$ cat src/rtl/div_rr_sequencer.sv
// div_rr_sequencer: two requesters share one iterative restoring divider.
// A round-robin arbiter accepts one operation at a time. The divider runs N
// shift-subtract steps, one per clock. The result is then held on a
// valid/ready response port until the consumer takes it.
//
// Handshake semantics: a transfer happens on a rising clk edge where valid
// and ready are both high. reqX_ready is a combinational function of state,
// the rr pointer and the request valids. rsp_valid is registered and does not
// depend on rsp_ready. While rsp_valid is high, rsp_* payloads stay constant.
module div_rr_sequencer #(
  parameter int N = 4
) (
  input  logic         clk,
  input  logic         rst_n,
  input  logic         req0_valid,
  output logic         req0_ready,
  input  logic [N-1:0] req0_a,
  input  logic [N-1:0] req0_b,
  input  logic         req1_valid,
  output logic         req1_ready,
  input  logic [N-1:0] req1_a,
  input  logic [N-1:0] req1_b,
  output logic         rsp_valid,
  input  logic         rsp_ready,
  output logic         rsp_id,
  output logic [N-1:0] rsp_q,
  output logic [N-1:0] rsp_r,
  output logic         rsp_dbz,
  output logic [1:0]   o_dbg_state
);

  localparam logic [1:0] ST_IDLE = 2'd0;
  localparam logic [1:0] ST_RUN  = 2'd1;
  localparam logic [1:0] ST_DONE = 2'd2;

  localparam int CW = $clog2(N + 1);
  localparam logic [CW-1:0] CNT_LOAD = CW'(N);
  localparam logic [CW-1:0] CNT_ONE  = CW'(1);

  logic [1:0]    r_state;
  logic          r_rr;
  logic          r_id;
  logic [CW-1:0] r_cnt;
  logic [N-1:0]  r_rem;
  logic [N-1:0]  r_quo;
  logic [N-1:0]  r_b;
  logic          r_rsp_id;
  logic [N-1:0]  r_rsp_q;
  logic [N-1:0]  r_rsp_r;
  logic          r_rsp_dbz;

  logic          w_idle;
  logic          w_accept;
  logic          w_grant;
  logic [N-1:0]  w_a;
  logic [N-1:0]  w_b;
  logic [N:0]    w_trial;
  logic [N:0]    w_diff;
  logic          w_ge;
  logic [N:0]    w_rem_full;
  logic [N-1:0]  w_rem_next;
  logic [N-1:0]  w_quo_next;
  logic          w_unused;

  // Arbitration. A lone valid requester wins. With both valid, the rr pointer decides.
  assign w_idle     = (r_state == ST_IDLE);
  assign w_grant    = (req0_valid && req1_valid) ? r_rr : req1_valid;
  assign w_accept   = w_idle && (req0_valid || req1_valid);
  assign req0_ready = w_accept && !w_grant;
  assign req1_ready = w_accept && w_grant;
  assign w_a        = w_grant ? req1_a : req0_a;
  assign w_b        = w_grant ? req1_b : req0_b;

  // Restoring step. The N+1-bit trial cannot overflow. The kept remainder is always < b, so it fits N bits.
  assign w_trial    = {r_rem, r_quo[N-1]};
  assign w_diff     = w_trial - {1'b0, r_b};
  assign w_ge       = (w_trial >= {1'b0, r_b});
  assign w_rem_full = w_ge ? w_diff : w_trial;
  assign w_rem_next = w_rem_full[N-1:0];
  assign w_quo_next = {r_quo[N-2:0], w_ge};
  assign w_unused   = w_rem_full[N];

  assign rsp_valid   = (r_state == ST_DONE);
  assign rsp_id      = r_rsp_id;
  assign rsp_q       = r_rsp_q;
  assign rsp_r       = r_rsp_r;
  assign rsp_dbz     = r_rsp_dbz;
  assign o_dbg_state = r_state;

  // Sequencer FSM. It covers accept/latch, the iterative divide and response hold.
  always_ff @(posedge clk or negedge rst_n) begin
    if (!rst_n) begin
      r_state   <= ST_IDLE;
      r_rr      <= 1'b0;
      r_id      <= 1'b0;
      r_cnt     <= '0;
      r_rem     <= '0;
      r_quo     <= '0;
      r_b       <= '0;
      r_rsp_id  <= 1'b0;
      r_rsp_q   <= '0;
      r_rsp_r   <= '0;
      r_rsp_dbz <= 1'b0;
    end else begin
      case (r_state)
        ST_IDLE: begin
          if (w_accept) begin
            r_rr <= ~w_grant;
            r_id <= w_grant;
            if (w_b != '0) begin
              r_rem   <= '0;
              r_quo   <= w_a;
              r_b     <= w_b;
              r_cnt   <= CNT_LOAD;
              r_state <= ST_RUN;
            end else begin
              // Divide by zero skips the datapath entirely.
              r_rsp_q   <= '1;
              r_rsp_r   <= w_a;
              r_rsp_dbz <= 1'b1;
              r_rsp_id  <= w_grant;
              r_state   <= ST_DONE;
            end
          end
        end
        ST_RUN: begin
          r_rem <= w_rem_next;
          r_quo <= w_quo_next;
          r_cnt <= r_cnt - CNT_ONE;
          if (r_cnt == CNT_ONE) begin
            r_rsp_q   <= w_quo_next;
            r_rsp_r   <= w_rem_next;
            r_rsp_dbz <= 1'b0;
            r_rsp_id  <= r_id;
            r_state   <= ST_DONE;
          end
        end
        ST_DONE: begin
          if (rsp_ready) r_state <= ST_IDLE;
        end
        default: r_state <= ST_IDLE;
      endcase
    end
  end

endmodule

$ cat config.mk
export PLATFORM = ihp-sg13g2
export DESIGN_NAME = div_rr_sequencer
export DESIGN_NICKNAME = d
export VERILOG_FILES = /design/src/rtl/div_rr_sequencer.sv
export SDC_FILE = /design/constraint.sdc
export NUM_CORES = 1
export LEC_CHECK = 0
export ABC_AREA = 1
export BUFFER_PORTS_ARGS = -buffer_cell sg13g2_buf_4
export CAP_MARGIN = 30
export CORE_MARGIN = 30
export CORE_UTILIZATION = 40
export DETAILED_ROUTE_END_ITERATION = 8
export PLACE_DENSITY = 0.68
export SYNTH_ARGS = -nofsm -noshare
export SYNTH_HDL_FRONTEND = slang
export SYNTH_SLANG_ARGS = --single-unit
export TNS_END_PERCENT = 20
$ cat constraint.sdc
create_clock -name clk -period 1.5 [get_ports clk]
set_input_delay 0.15 -clock clk [delete_from_list [all_inputs] [get_ports clk]]
set_output_delay 0.15 -clock clk [all_outputs]
set_load 0.01 [all_outputs]
# == Word level (Yosys, flattened, before mapping) ==
# Cells that the tools add are included.
# Widths: inputs -> output; s select.
# totals
word_cells,71
rom_bits,0
latchBits,0
regBits,29
in_bits,21
ram_bits,0
n_memories,0
# classes
div_mod_pow,0
n_reduce_logical,14
add_sub_neg,2
mux,34
n_eq_ne,8
n_mul,0
bitwise_logic,1
magnitude_cmp,1
shift,0
# ops
op,n
$mux 4,13
$pmux 4 s2,4
$reduce_and 3->1,3
$mux 2,4
$mux 1,7
$mux 3,2
$ne 2x1->1 const B,3
$pmux 2 s3,1
$pmux 3 s2,1
$ge 5x4->1,1
$logic_and 1x1->1,4
$ne 2x2->1 const B,2
$pmux 1 s2,2
$reduce_and 4->1,1
$reduce_bool 4->1,1
$sub 4x4->4,1
$eq 3x1->1 const B,1
$sub 3x1->3 const B,1
$eq 2x1->1 const B,1
$eq 2x2->1 const B,1
$logic_not 2->1,1
$reduce_and 2->1,1
$reduce_bool 2->1,1
$logic_not 1->1,1
other kinds (2),2

# == Longest topological paths before layout ==
# Gate-level depths: netlist of the first run.
# logic_depth
ltp_word,7
mapped_depth,12
depth_no_buf,12

# == Least setup slack after synthesis of the first run ==
# No wires, ideal clock.
# synth_path
path_kind,register to register
start,register r_rr
end,register r_rsp_q[3] (netlist: rsp_q[3])
synth_period_minus_slack_ps,1062
required_ps,1373
path_stages_with_launch,11
n_path_buf,1
slack_ps,438
setup_time_ps,127
t_arrival_ps,935
path_cell_list,dfrbpq_1 -> inv_2 -> nand2_2 -> nand2_2 -> o21ai_1 -> nand2_1 -> nand2b_2 -> nand2_1 -> nand2_2 -> buf_4 -> o21ai_1
# synth_between
elab_chain_len,5
# synth_rtl
item,line,rtl
from (decl),41,logic r_rr;
from (signal assigned),108,r_rr <= ~w_grant;
$mux 1,67,assign w_grant = (req0_valid && req1_valid) ? r_rr : req1_valid;
$mux 4,72,assign w_b = w_grant ? req1_b : req0_b;
$reduce_bool 4->1,110,if (w_b != '0) begin
$ne 2x2->1 (no source line),-,
$reduce_and 4->1 (no source line),-,
to (signal assigned),131,r_rsp_q <= w_quo_next;
to (decl),48,logic [N-1:0] r_rsp_q;
# No other way between the ends.
# A chain may end at the register's enable or synchronous reset.

# == Worst setup path in the final report of the first run ==
# layout_path
start,register r_rr
end,register r_rsp_id (netlist: rsp_id)
# layout_between
elab_chain_len,5
# layout_rtl
item,line,rtl
$mux 1 (*),67,
$mux 4,72,
$reduce_bool 4->1,110,
$ne 2x2->1 (no source line),-,
$reduce_and 4->1 (no source line),-,
to (signal assigned),121,r_rsp_id <= w_grant;
to (signal assigned),134,r_rsp_id <= r_id;
to (decl),47,logic r_rsp_id;
# Every way passes the cells marked *; elsewhere a longest branch is shown, timed or not. The select of a mux whose other input is x is not followed.

==> flow_summary.yaml, run 1 <==
drt:
  drc_errors: 0
  wl_um: 5470
  metal2_length_um: 2810
  avgViaCountPerCell: 5.26
  ant_nets: 0
  wl_per_cell_um: 22.0
  initialDrtViolationCount: 50
  wl_metal4_um: 33
  firstDrtPassIters: 4
  vias: 1310
  wl_metal3_um: 2630
sta:
  finClkSkew_ns: 0.00435
  drv_fanout: 0
  fin_crit_sh_pct: 84.7
  fmax_mhz: 787
  slew_viol_final: 0
  max_slew_margin_pct: 91.7
  tns_ns: 0
  hold_viol: 0
  fin_crit_ns: 1.27
  tightest_slew_ns: 0.208
  finalSetupViolCount: 0
  rsz0062_at_grt: "no"
placement:
  dp_cells: 237
  placement.io_buffers: 35
  place_congestion: 0.512
  post-dp-hpwl_um: 4490
  placed_cell_area_um2: 3350
grt:
  grt_overflow_total: 0
  grt_max_degree: 9
  antenna_found_initial: 0
  grt_usage_pct: 3.91
  grt_first_pass_wirelength_um: 8580
  grt_pass1_vias: 1367
floorplan:
  die_h_um: 144
  start_util_pct: 40.5
  core_region_area_um2: 6910
  dieArea_um2: 20600
  die_w_um: 144
  well_tap_count: 0
  ioPinCount: 36
  rows: 22
final_layout:
  fillers: 419
  area_delta_synth_final_pct: 25.2
  fin_cells: 249
  fin_nets: 269
  num_antenna_cells: 0
  design_area_um2: 3500
  drive_above_1_share_pct: 22.1
yosys:
  yosysSeqAreaShare_pct: 50.8
  synthTopCellsByArea: "dfrbpq_1 51%, o21ai_1 8.1%, nand2_1 8.1%, nor2_1 6.0%, inv_1 5.6%"
  yosysMostFrequentCell: "nand2_1"
  yosys-top-cells-count: "31 x nand2_1, 29 x dfrbpq_1, 29 x inv_1, 25 x o21ai_1, 23 x nor2_1"
  synth_cell_types: 22
  ys_ff_latch: 29
  ys.flop_type: "dfrbpq_1"
  syn_area_um2: 2790
  yosys.area.top_type: "dfrbpq_1"
  synthCells: 194
  synth_top_area_share_pct: 50.8
  synthesis.nets: 215
  syn_area_per_cell_um2: 14.4
  ys_warn_count: 1
run:
  maxCapViolations: 0
worst_setup_path:
  cp-start-kind: "flop"
  worstSetupPathType: "reg2reg"
  endpoint_kind: "flop"
  worstPathRequired_ns: 1.59
  critPathArrivalTime_ns: 1.36
  critical_path_peak_fanout: 8
clocking:
  cts_setup_buffers: 0
  tritoncts: "built"
  clk_pin_slew_ns: 0.04
  cts_resized: 0
  clk_latency_ns: 0.22
  cts_hold_buf: 0
  clock_path_buffers: 2
  cts_sinks: 29
  ctsRootBufferMaster: "buf_4"
  cts_made_buffers: 9
  htreeDepth: 3
power_and_ir_drop:
  p_seq_share_pct: 49.8
  comb_power_share_pct: 38.2
  p_switching_uw: 1050
  pwr-share-clk_pct: 12.1
  power.internal_uw: 2350
  cellPowerDensity_nw_per_um2: 971
  leakage_uw: 0.230
  p_total_uw: 3400
  swShare_pct: 30.8
  irDropWorstVdd_v: 0.00689
run_status:
  outcome: "completed"
hold_path:
  hold_class: "in2reg"
-- state kept, by name, indices dropped and copies added, names as in the netlist --
name	flops
r_cnt	3
o_dbg_state	2
r_quo	4
r_id	1
rsp_r	4
r_rem	4
r_rr	1
rsp_id	1
rsp_q	4
rsp_dbz	1
r_b	4
-- layout by cell type (no fill, tap or decap) --
cell type   n
a22oi_1     3
nor2b_1     1
inv_1      32
a21o_1      2
nand3b_1    3
nor2_1     23
nor2_2      2
o21ai_1    25
nand2b_2    1
xnor2_1     5
nand2_2     5
a21oi_1    15
dfrbpq_1   29
nand2_1    31
buf_4      45
buf_1      12
nand4_1     1
xor2_1      1
nand2b_1    5
nand3_1     6
inv_2       2
-- final cells by class --
cell class / count / area, um^2 / share of cell area [%]
Timing Repair Buffer: 48 / 610 / 17.4
Clock buffer: 9 / 131 / 3.73
Sequential cell: 29 / 1420 / 40.6
Multi-Input combinational cell: 129 / 1150 / 32.8
Clock inverter: 3 / 16.3 / 0.467
Inverter: 31 / 172 / 4.93
-- per-stage QoR --
| stage | hold slack, ns | util (%) | worst slack (ns) |
|---|---|---|---|
| 2_1_floorplan | 0.231 | - | 0.438 |
| 3_3_place_gp | 0.286 | 48.5 | 0.239 |
| 3_5_place_dp | 0.287 | 48.5 | 0.213 |
| 4_1_cts | 0.0733 | 50.7 | 0.217 |
| 5_1_grt | 0.0641 | 50.7 | 0.0912 |
| 6_report | 0.0839 | 50.7 | 0.230 |
-- path summary, 6_finish.rpt --
kind | endpoint | cells past startpoint | startpoint | slack (ns)
max | rsp_id | 10 | r_rr | 0.23
min | o_dbg_state[1] | 2 | rsp_ready | 0.08
max reg2reg | rsp_id | 10 | r_rr | 0.23
min reg2reg | rsp_q[0] | 2 | rsp_q[0] | 0.29
max in group asynchronous | o_dbg_state[1] | 2 | rst_n | 1.09
min in group asynchronous | r_quo[2] | 1 | rst_n | 0.13
-- power groups by stage --
stage                     clock (uW)  combinational [uW]  sequential, uW
final                            411                1300            1690
after global routing             453                1490            1720
after CTS                        422                1320            1700
after detailed placement           0                1320            1710
after global placement             0                1300            1700
after floorplan                    0                 852            1690
-- worst max-delay path, stage by stage, from the launching register on --
cell and delay, ns:
dfrbpq_1 0.18, inv_2 0.03, nand2_2 0.03, nand2_2 0.10
o21ai_1 0.14, nand2_1 0.08, nand2b_2 0.12, nand2_1 0.05
nand2_2 0.12, buf_1 0.17, o21ai_1 0.11
-- kinds of logic (layout without fill, tap and decap cells) --
kind of cell | after synthesis | count (layout) | synth area share, %
AO/OA/AOI/OAI | 45 | 45 | 15.1
AND/OR/NAND/NOR | 78 | 78 | 22.9
XOR/XNOR | 6 | 6 | 3.12
flip-flops | 29 | 29 | 50.8
buffers and inverters | 36 | 91 | 8.05
-- layer usage --
layer / up-vias / share of wire, % / track usage (%)
Metal1: 750 / - / -
Metal5: - / 0 / 0
Metal4: 0 / 0.60 / 0
Metal3: 8 / 48 / 6.78
Metal2: 552 / 51 / 9.10
Note: power is estimated with default switching activity, not from simulation.
==> run 2, diff against run 1 <==
==> constraint.sdc (replaced) <==
create_clock -name clk -period 1.2 [get_ports clk]
set_input_delay 0.12 -clock clk [delete_from_list [all_inputs] [get_ports clk]]
set_output_delay 0.12 -clock clk [all_outputs]
set_load 0.01 [all_outputs]
==> flow_summary.yaml, run 2 (synthesis gave the netlist of run 1 again) <==
worst_setup_path:
  critPathMostFrequentCell: "nand2_2"
  cp_slowest_cell: "dfrbpq_1"
  r2r_end: "rsp_r[1]"
  crit_cells: 11
  endpoint_kind: "flop"
  cp-start-kind: "flop"
  worstSetupPathType: "reg2reg"
  crit-reg2reg-launch: "r_rr"
  rr_worst_depth: 11
  max_stage_delay_ns: 0.18
  cp_top_family: "simple AND/OR/NAND/NOR gates"
  path_cells: "inv_2, nand2_2, nand2_2, o21ai_1, nand2_1, nand2b_2, nand2_2, nand2_2, buf_2, nor2_2, a21oi_1"
  worstPathRequired_ns: 1.29
  critical_path_peak_fanout: 8
  crit_path_start: "r_rr"
  cp.buffers_inverters: 2
  critPathArrivalTime_ns: 1.25
  worstSetupEndpoint: "rsp_r[1]"
  ff2ff_setup_slack_ns: 0.04
grt:
  grt_max_degree: 9
  grt_usage_pct: 3.97
  antenna_found_initial: 0
  grt_overflow_total: 0
  grt_first_pass_wirelength_um: 8830
  grt_pass1_vias: 1440
drt:
  initialDrtViolationCount: 47
  wl_metal3_um: 2720
  avgViaCountPerCell: 5.16
  wl_metal4_um: 61
  ant_nets: 0
  wl_um: 5740
  metal2_length_um: 2960
  vias: 1387
  drc_errors: 0
  wl_per_cell_um: 21.3
  firstDrtPassIters: 4
power_and_ir_drop:
  p_total_uw: 4590
  cellPowerDensity_nw_per_um2: 1220
  irDropWorstVdd_v: 0.0142
  leakage_uw: 0.217
final_layout:
  seqCellArea_um2: 1430
  area_delta_synth_final_pct: 34.2
  multi_input_area_um2: 1200
  num_antenna_cells: 0
  design_area_um2: 3750
  layout_common_cells: "46 x buf_4, 31 x inv_1, 25 x o21ai_1, 25 x dfrbpq_1"
  final_common_cell: "buf_4"
  drive_above_1_share_pct: 30.5
  fillers: 412
  fin_nets: 289
  fin_cells: 269
sta:
  tightest_slew_ns: 0.217
  worst_slack_ns: 0.0428
  fin_crit_sh_pct: 96.4
  finalSetupViolCount: 0
  rsz0062_at_grt: "yes"
  whs_ns: 0.0586
  fmax_mhz: 864
  fin_crit_ns: 1.16
  slew_viol_final: 0
  finClkSkew_ns: 0.00463
  max_slew_margin_pct: 91.4
  hold_viol: 0
  drv_fanout: 0
placement:
  placement.io_buffers: 35
  dp_slack_ns: -0.00629
  placed_cell_area_um2: 3450
  dp_cells: 250
  place_congestion: 0.513
  post-dp-hpwl_um: 4640
clocking:
  cts_made_buffers: 9
  clk_latency_ns: 0.21
  clock_path_buffers: 2
  ctsRootBufferMaster: "buf_4"
  tritoncts: "built"
  clk_pin_slew_ns: 0.04
  htreeDepth: 3
  cts_sinks: 29
floorplan:
  start_util_pct: 40.5
  die_h_um: 144
  well_tap_count: 0
  rows: 22
  die_w_um: 144
  dieArea_um2: 20600
  ioPinCount: 36
  core_region_area_um2: 6910
run:
  maxCapViolations: 0
hold_path:
  hp-start: "rsp_ready"
  min_path_cells: 2
  hold_class: "in2reg"
run_status:
  outcome: "completed"
==> run 2: cell count changes in the layout (fill, tap and decap cells not counted), moves of 5 or more <==
cell | before | now
buf_2 | 0 | 6
nor2_2 | 2 | 7
nor2_1 | 23 | 18
nand2_2 | 5 | 12
buf_1 | 12 | 24
nand2_1 | 31 | 24
==> run 2: per-stage QoR <==
stage	setup TNS (ns)	util [%]
6_report	0	54.3
5_1_grt	-0.490	54.3
4_1_cts	0	52.3
3_5_place_dp	-0.00629	49.9
3_3_place_gp	0	49.9
2_1_floorplan	0	-
==> run 2: how the worst min path moves through the flow <==
stage and to:
2_1_floorplan o_dbg_state[1], 3_3_place_gp o_dbg_state[1], 3_5_place_dp o_dbg_state[1], 4_1_cts o_dbg_state[1], 5_1_grt o_dbg_state[1], 6_report o_dbg_state[1]
==> run 2: power breakdown <==
group          switching, uW  internal [uW]
clock network            235            281
logic                   1040            920
registers                166           1950
total                   1440           3150
==> run 2: cell type report <==
cell class | instances | share of cell area (%)
clock buffer | 9 | 3.48
sequential | 29 | 38.1
timing repair buffer | 68 | 21.0
multi-input combinational | 129 | 32.0
clock inverter | 3 | 0.435
inverter | 31 | 4.93
==> run 2: timing repair <==
action,in CTS,in global routing
endpoints found under the hold margin,0,0
gates resized for setup,5,24
hold buffers,0,0
setup buffers,0,7
pin swaps,0,9
gates cloned,0,0
endpoints found under the setup margin,6,25
==> run 2: routing by layer <==
metal	vias to the layer above	track usage (%)	part of all wire, %
Metal3	15	6.59	47
Metal2	587	9.63	52
Metal5	-	0	0
Metal4	0	0	1.1
Metal1	785	-	-
==> run 2: worst reg2reg max path, stage delays in order, from the launching register on <==
cell	delay (ns)
dfrbpq_1	0.18
inv_2	0.03
nand2_2	0.03
nand2_2	0.09
o21ai_1	0.15
nand2_1	0.07
nand2b_2	0.13
nand2_2	0.04
nand2_2	0.08
buf_2	0.11
nor2_2	0.05
a21oi_1	0.07
==> run 3, diff against run 2 <==
--- a/config.mk
+++ b/config.mk
@@ -8,10 +8,10 @@
 export ABC_AREA = 1
 export BUFFER_PORTS_ARGS = -buffer_cell sg13g2_buf_4
 export CAP_MARGIN = 30
-export CORE_MARGIN = 30
-export CORE_UTILIZATION = 40
+export CORE_MARGIN = 25
+export CORE_UTILIZATION = 50
 export DETAILED_ROUTE_END_ITERATION = 8
-export PLACE_DENSITY = 0.68
+export PLACE_DENSITY = 0.81
 export SYNTH_ARGS = -nofsm -noshare
 export SYNTH_HDL_FRONTEND = slang
 export SYNTH_SLANG_ARGS = --single-unit
==> constraint.sdc (replaced) <==
create_clock -name clk -period 1.2 [get_ports clk]
set_input_delay 0.36 -clock clk [delete_from_list [all_inputs] [get_ports clk]]
set_output_delay 0.36 -clock clk [all_outputs]
set_load 0.01 [all_outputs]
==> flow_summary.yaml, run 3 (synthesis gave the netlist of run 1 again) <==
run_status:
  outcome: "finished, violations left"
  violations: "negative setup slack"
final_layout:
  fin_nets: 303
  fillers: 266
  area_delta_synth_final_pct: 41.4
  layout_common_cells: "45 x buf_4, 35 x buf_1, 31 x inv_1"
  final_core_util_pct: 74.4
  num_antenna_cells: 0
  drive_above_1_share_pct: 30.4
  final_common_cell: "buf_4"
  fin_cells: 283
floorplan:
  ioPinCount: 36
  well_tap_count: 0
  die_h_um: 125
  dieArea_um2: 15600
  die_w_um: 125
  start_util_pct: 52.6
  core_region_area_um2: 5310
  rows: 19
drt:
  wl_per_cell_um: 22.3
  ant_nets: 0
  wl_um: 6310
  firstDrtPassIters: 4
  vias: 1543
  initialDrtViolationCount: 73
  avgViaCountPerCell: 5.45
  drc_errors: 0
clocking:
  tritoncts: "built"
  clk_pin_slew_ns: 0.04
  cts_hold_buf: 0
  cts_made_buffers: 9
  ctsRootBufferMaster: "buf_4"
  clk_latency_ns: 0.22
  htreeDepth: 3
  clock_path_buffers: 2
  cts_sinks: 29
sta:
  worst_slack_ns: -0.119
  fmax_mhz: 758
  tns_ns: -1.26
  finClkSkew_ns: 0.00746
  hold_viol: 0
  finalSetupViolCount: 21
  fin_crit_ns: 1.32
  slew_viol_final: 0
  drv_fanout: 0
  tightest_slew_ns: 0.233
  rsz0062_at_grt: "yes"
  max_slew_margin_pct: 90.7
  fin_crit_sh_pct: 110
power_and_ir_drop:
  p_switching_uw: 1580
  pwr-share-clk_pct: 10.6
  irDropWorstVdd_v: 0.0125
  comb_power_share_pct: 46.4
  power.internal_uw: 3340
  leakage_uw: 0.111
  swShare_pct: 32.2
  cellPowerDensity_nw_per_um2: 1250
  p_seq_share_pct: 43.0
hold_path:
  hold_class: "reg2reg"
  min_path_cells: 2
  hp-start: "rsp_q[0]"
  hold_path_end: "rsp_q[0]"
grt:
  grt_usage_pct: 5.47
  grt_max_degree: 9
  grt_first_pass_wirelength_um: 9400
  grt_pass1_vias: 1525
  grt_overflow_total: 0
  antenna_found_initial: 0
worst_setup_path:
  critical_path_peak_fanout: 8
  critPathArrivalTime_ns: 1.41
  crit-reg2reg-launch: "r_rr"
  r2r_end: "rsp_r[2]"
  rr_worst_depth: 13
  cp-start-kind: "flop"
  ff2ff_setup_slack_ns: -0.12
  worstSetupPathType: "reg2reg"
  endpoint_kind: "flop"
  worstPathRequired_ns: 1.29
placement:
  placement.io_buffers: 35
  place_congestion: 0.499
  post-dp-hpwl_um: 4610
  dp_cells: 258
run:
  maxCapViolations: 0
-- run 3: cell types whose count changed in the layout (fill, tap and decap cells not counted), sizes merged --
cell	delta
buf	+14
-- run 3: through the flow --
step	setup slack [ns]	total power (uW)	cell area [um^2]	hold WS (ns)
2_1_floorplan	-0.0259	3180	2790	0.278
3_3_place_gp	-0.153	3860	3520	0.284
3_5_place_dp	-0.215	3920	3520	0.286
4_1_cts	-0.0210	4550	3770	0.297
5_1_grt	-0.206	5230	3950	0.308
6_report	-0.119	4930	3950	0.292
-- run 3: per-layer routing --
metal / GRT usage, % / share of wire (%) / routed length [um]
Metal2: 14.6 / 57 / 3600
Metal3: 8.07 / 40 / 2520
Metal4: 0 / 3.2 / 199
Metal5: 0 / 0 / 0
-- run 3: final cells by class --
| class | count | area (um^2) | share of cell area [%] |
|---|---|---|---|
| flip-flops and latches | 29 | 1420 | 36.0 |
| repair buffers | 82 | 978 | 24.7 |
| clock buffers | 9 | 131 | 3.31 |
| inverters | 31 | 185 | 4.68 |
| multi-input cells | 129 | 1220 | 30.9 |
| clock inverters | 3 | 16.3 | 0.413 |
-- run 3: how the worst max path moves through the flow --
stage	start	end	slack [ns]	cells after the start
after global placement	req0_valid	r_quo[0]	-0.15	13
after CTS	r_rr	rsp_r[2]	-0.02	13
after detailed placement	req0_valid	r_quo[3]	-0.22	12
after global routing	r_rr	rsp_r[2]	-0.21	13
final	r_rr	rsp_r[2]	-0.12	13
after floorplan	req0_valid	rsp_q[3]	-0.03	9
-- run 3: critical path: stages, from the launching register on --
cell and delay (ns):
dfrbpq_1 0.19, inv_2 0.04, nand2_2 0.03, nand2_2 0.08
buf_2 0.10, o21ai_1 0.13, nand2_1 0.07, nand2b_2 0.13
nand2_2 0.04, nand2_2 0.08, buf_4 0.10, buf_8 0.07
nor2_2 0.06, a21oi_1 0.07
-- run 3: timing repair --
action / in CTS / in global routing
setup buffers: 7 / 6
gates resized for setup: 12 / 24
setup endpoints to repair: 3 / 29
pin swaps: 1 / 7
endpoints found under the hold margin: 0 / 0
-- run 3: power groups by stage --
stage	Clock [uW]	Sequential (uW)	Combinational, uW
floorplan	0	2120	1070
global placement	0	2110	1740
detailed placement	0	2120	1800
finish	522	2120	2280
global route	576	2150	2500
CTS	533	2110	1910
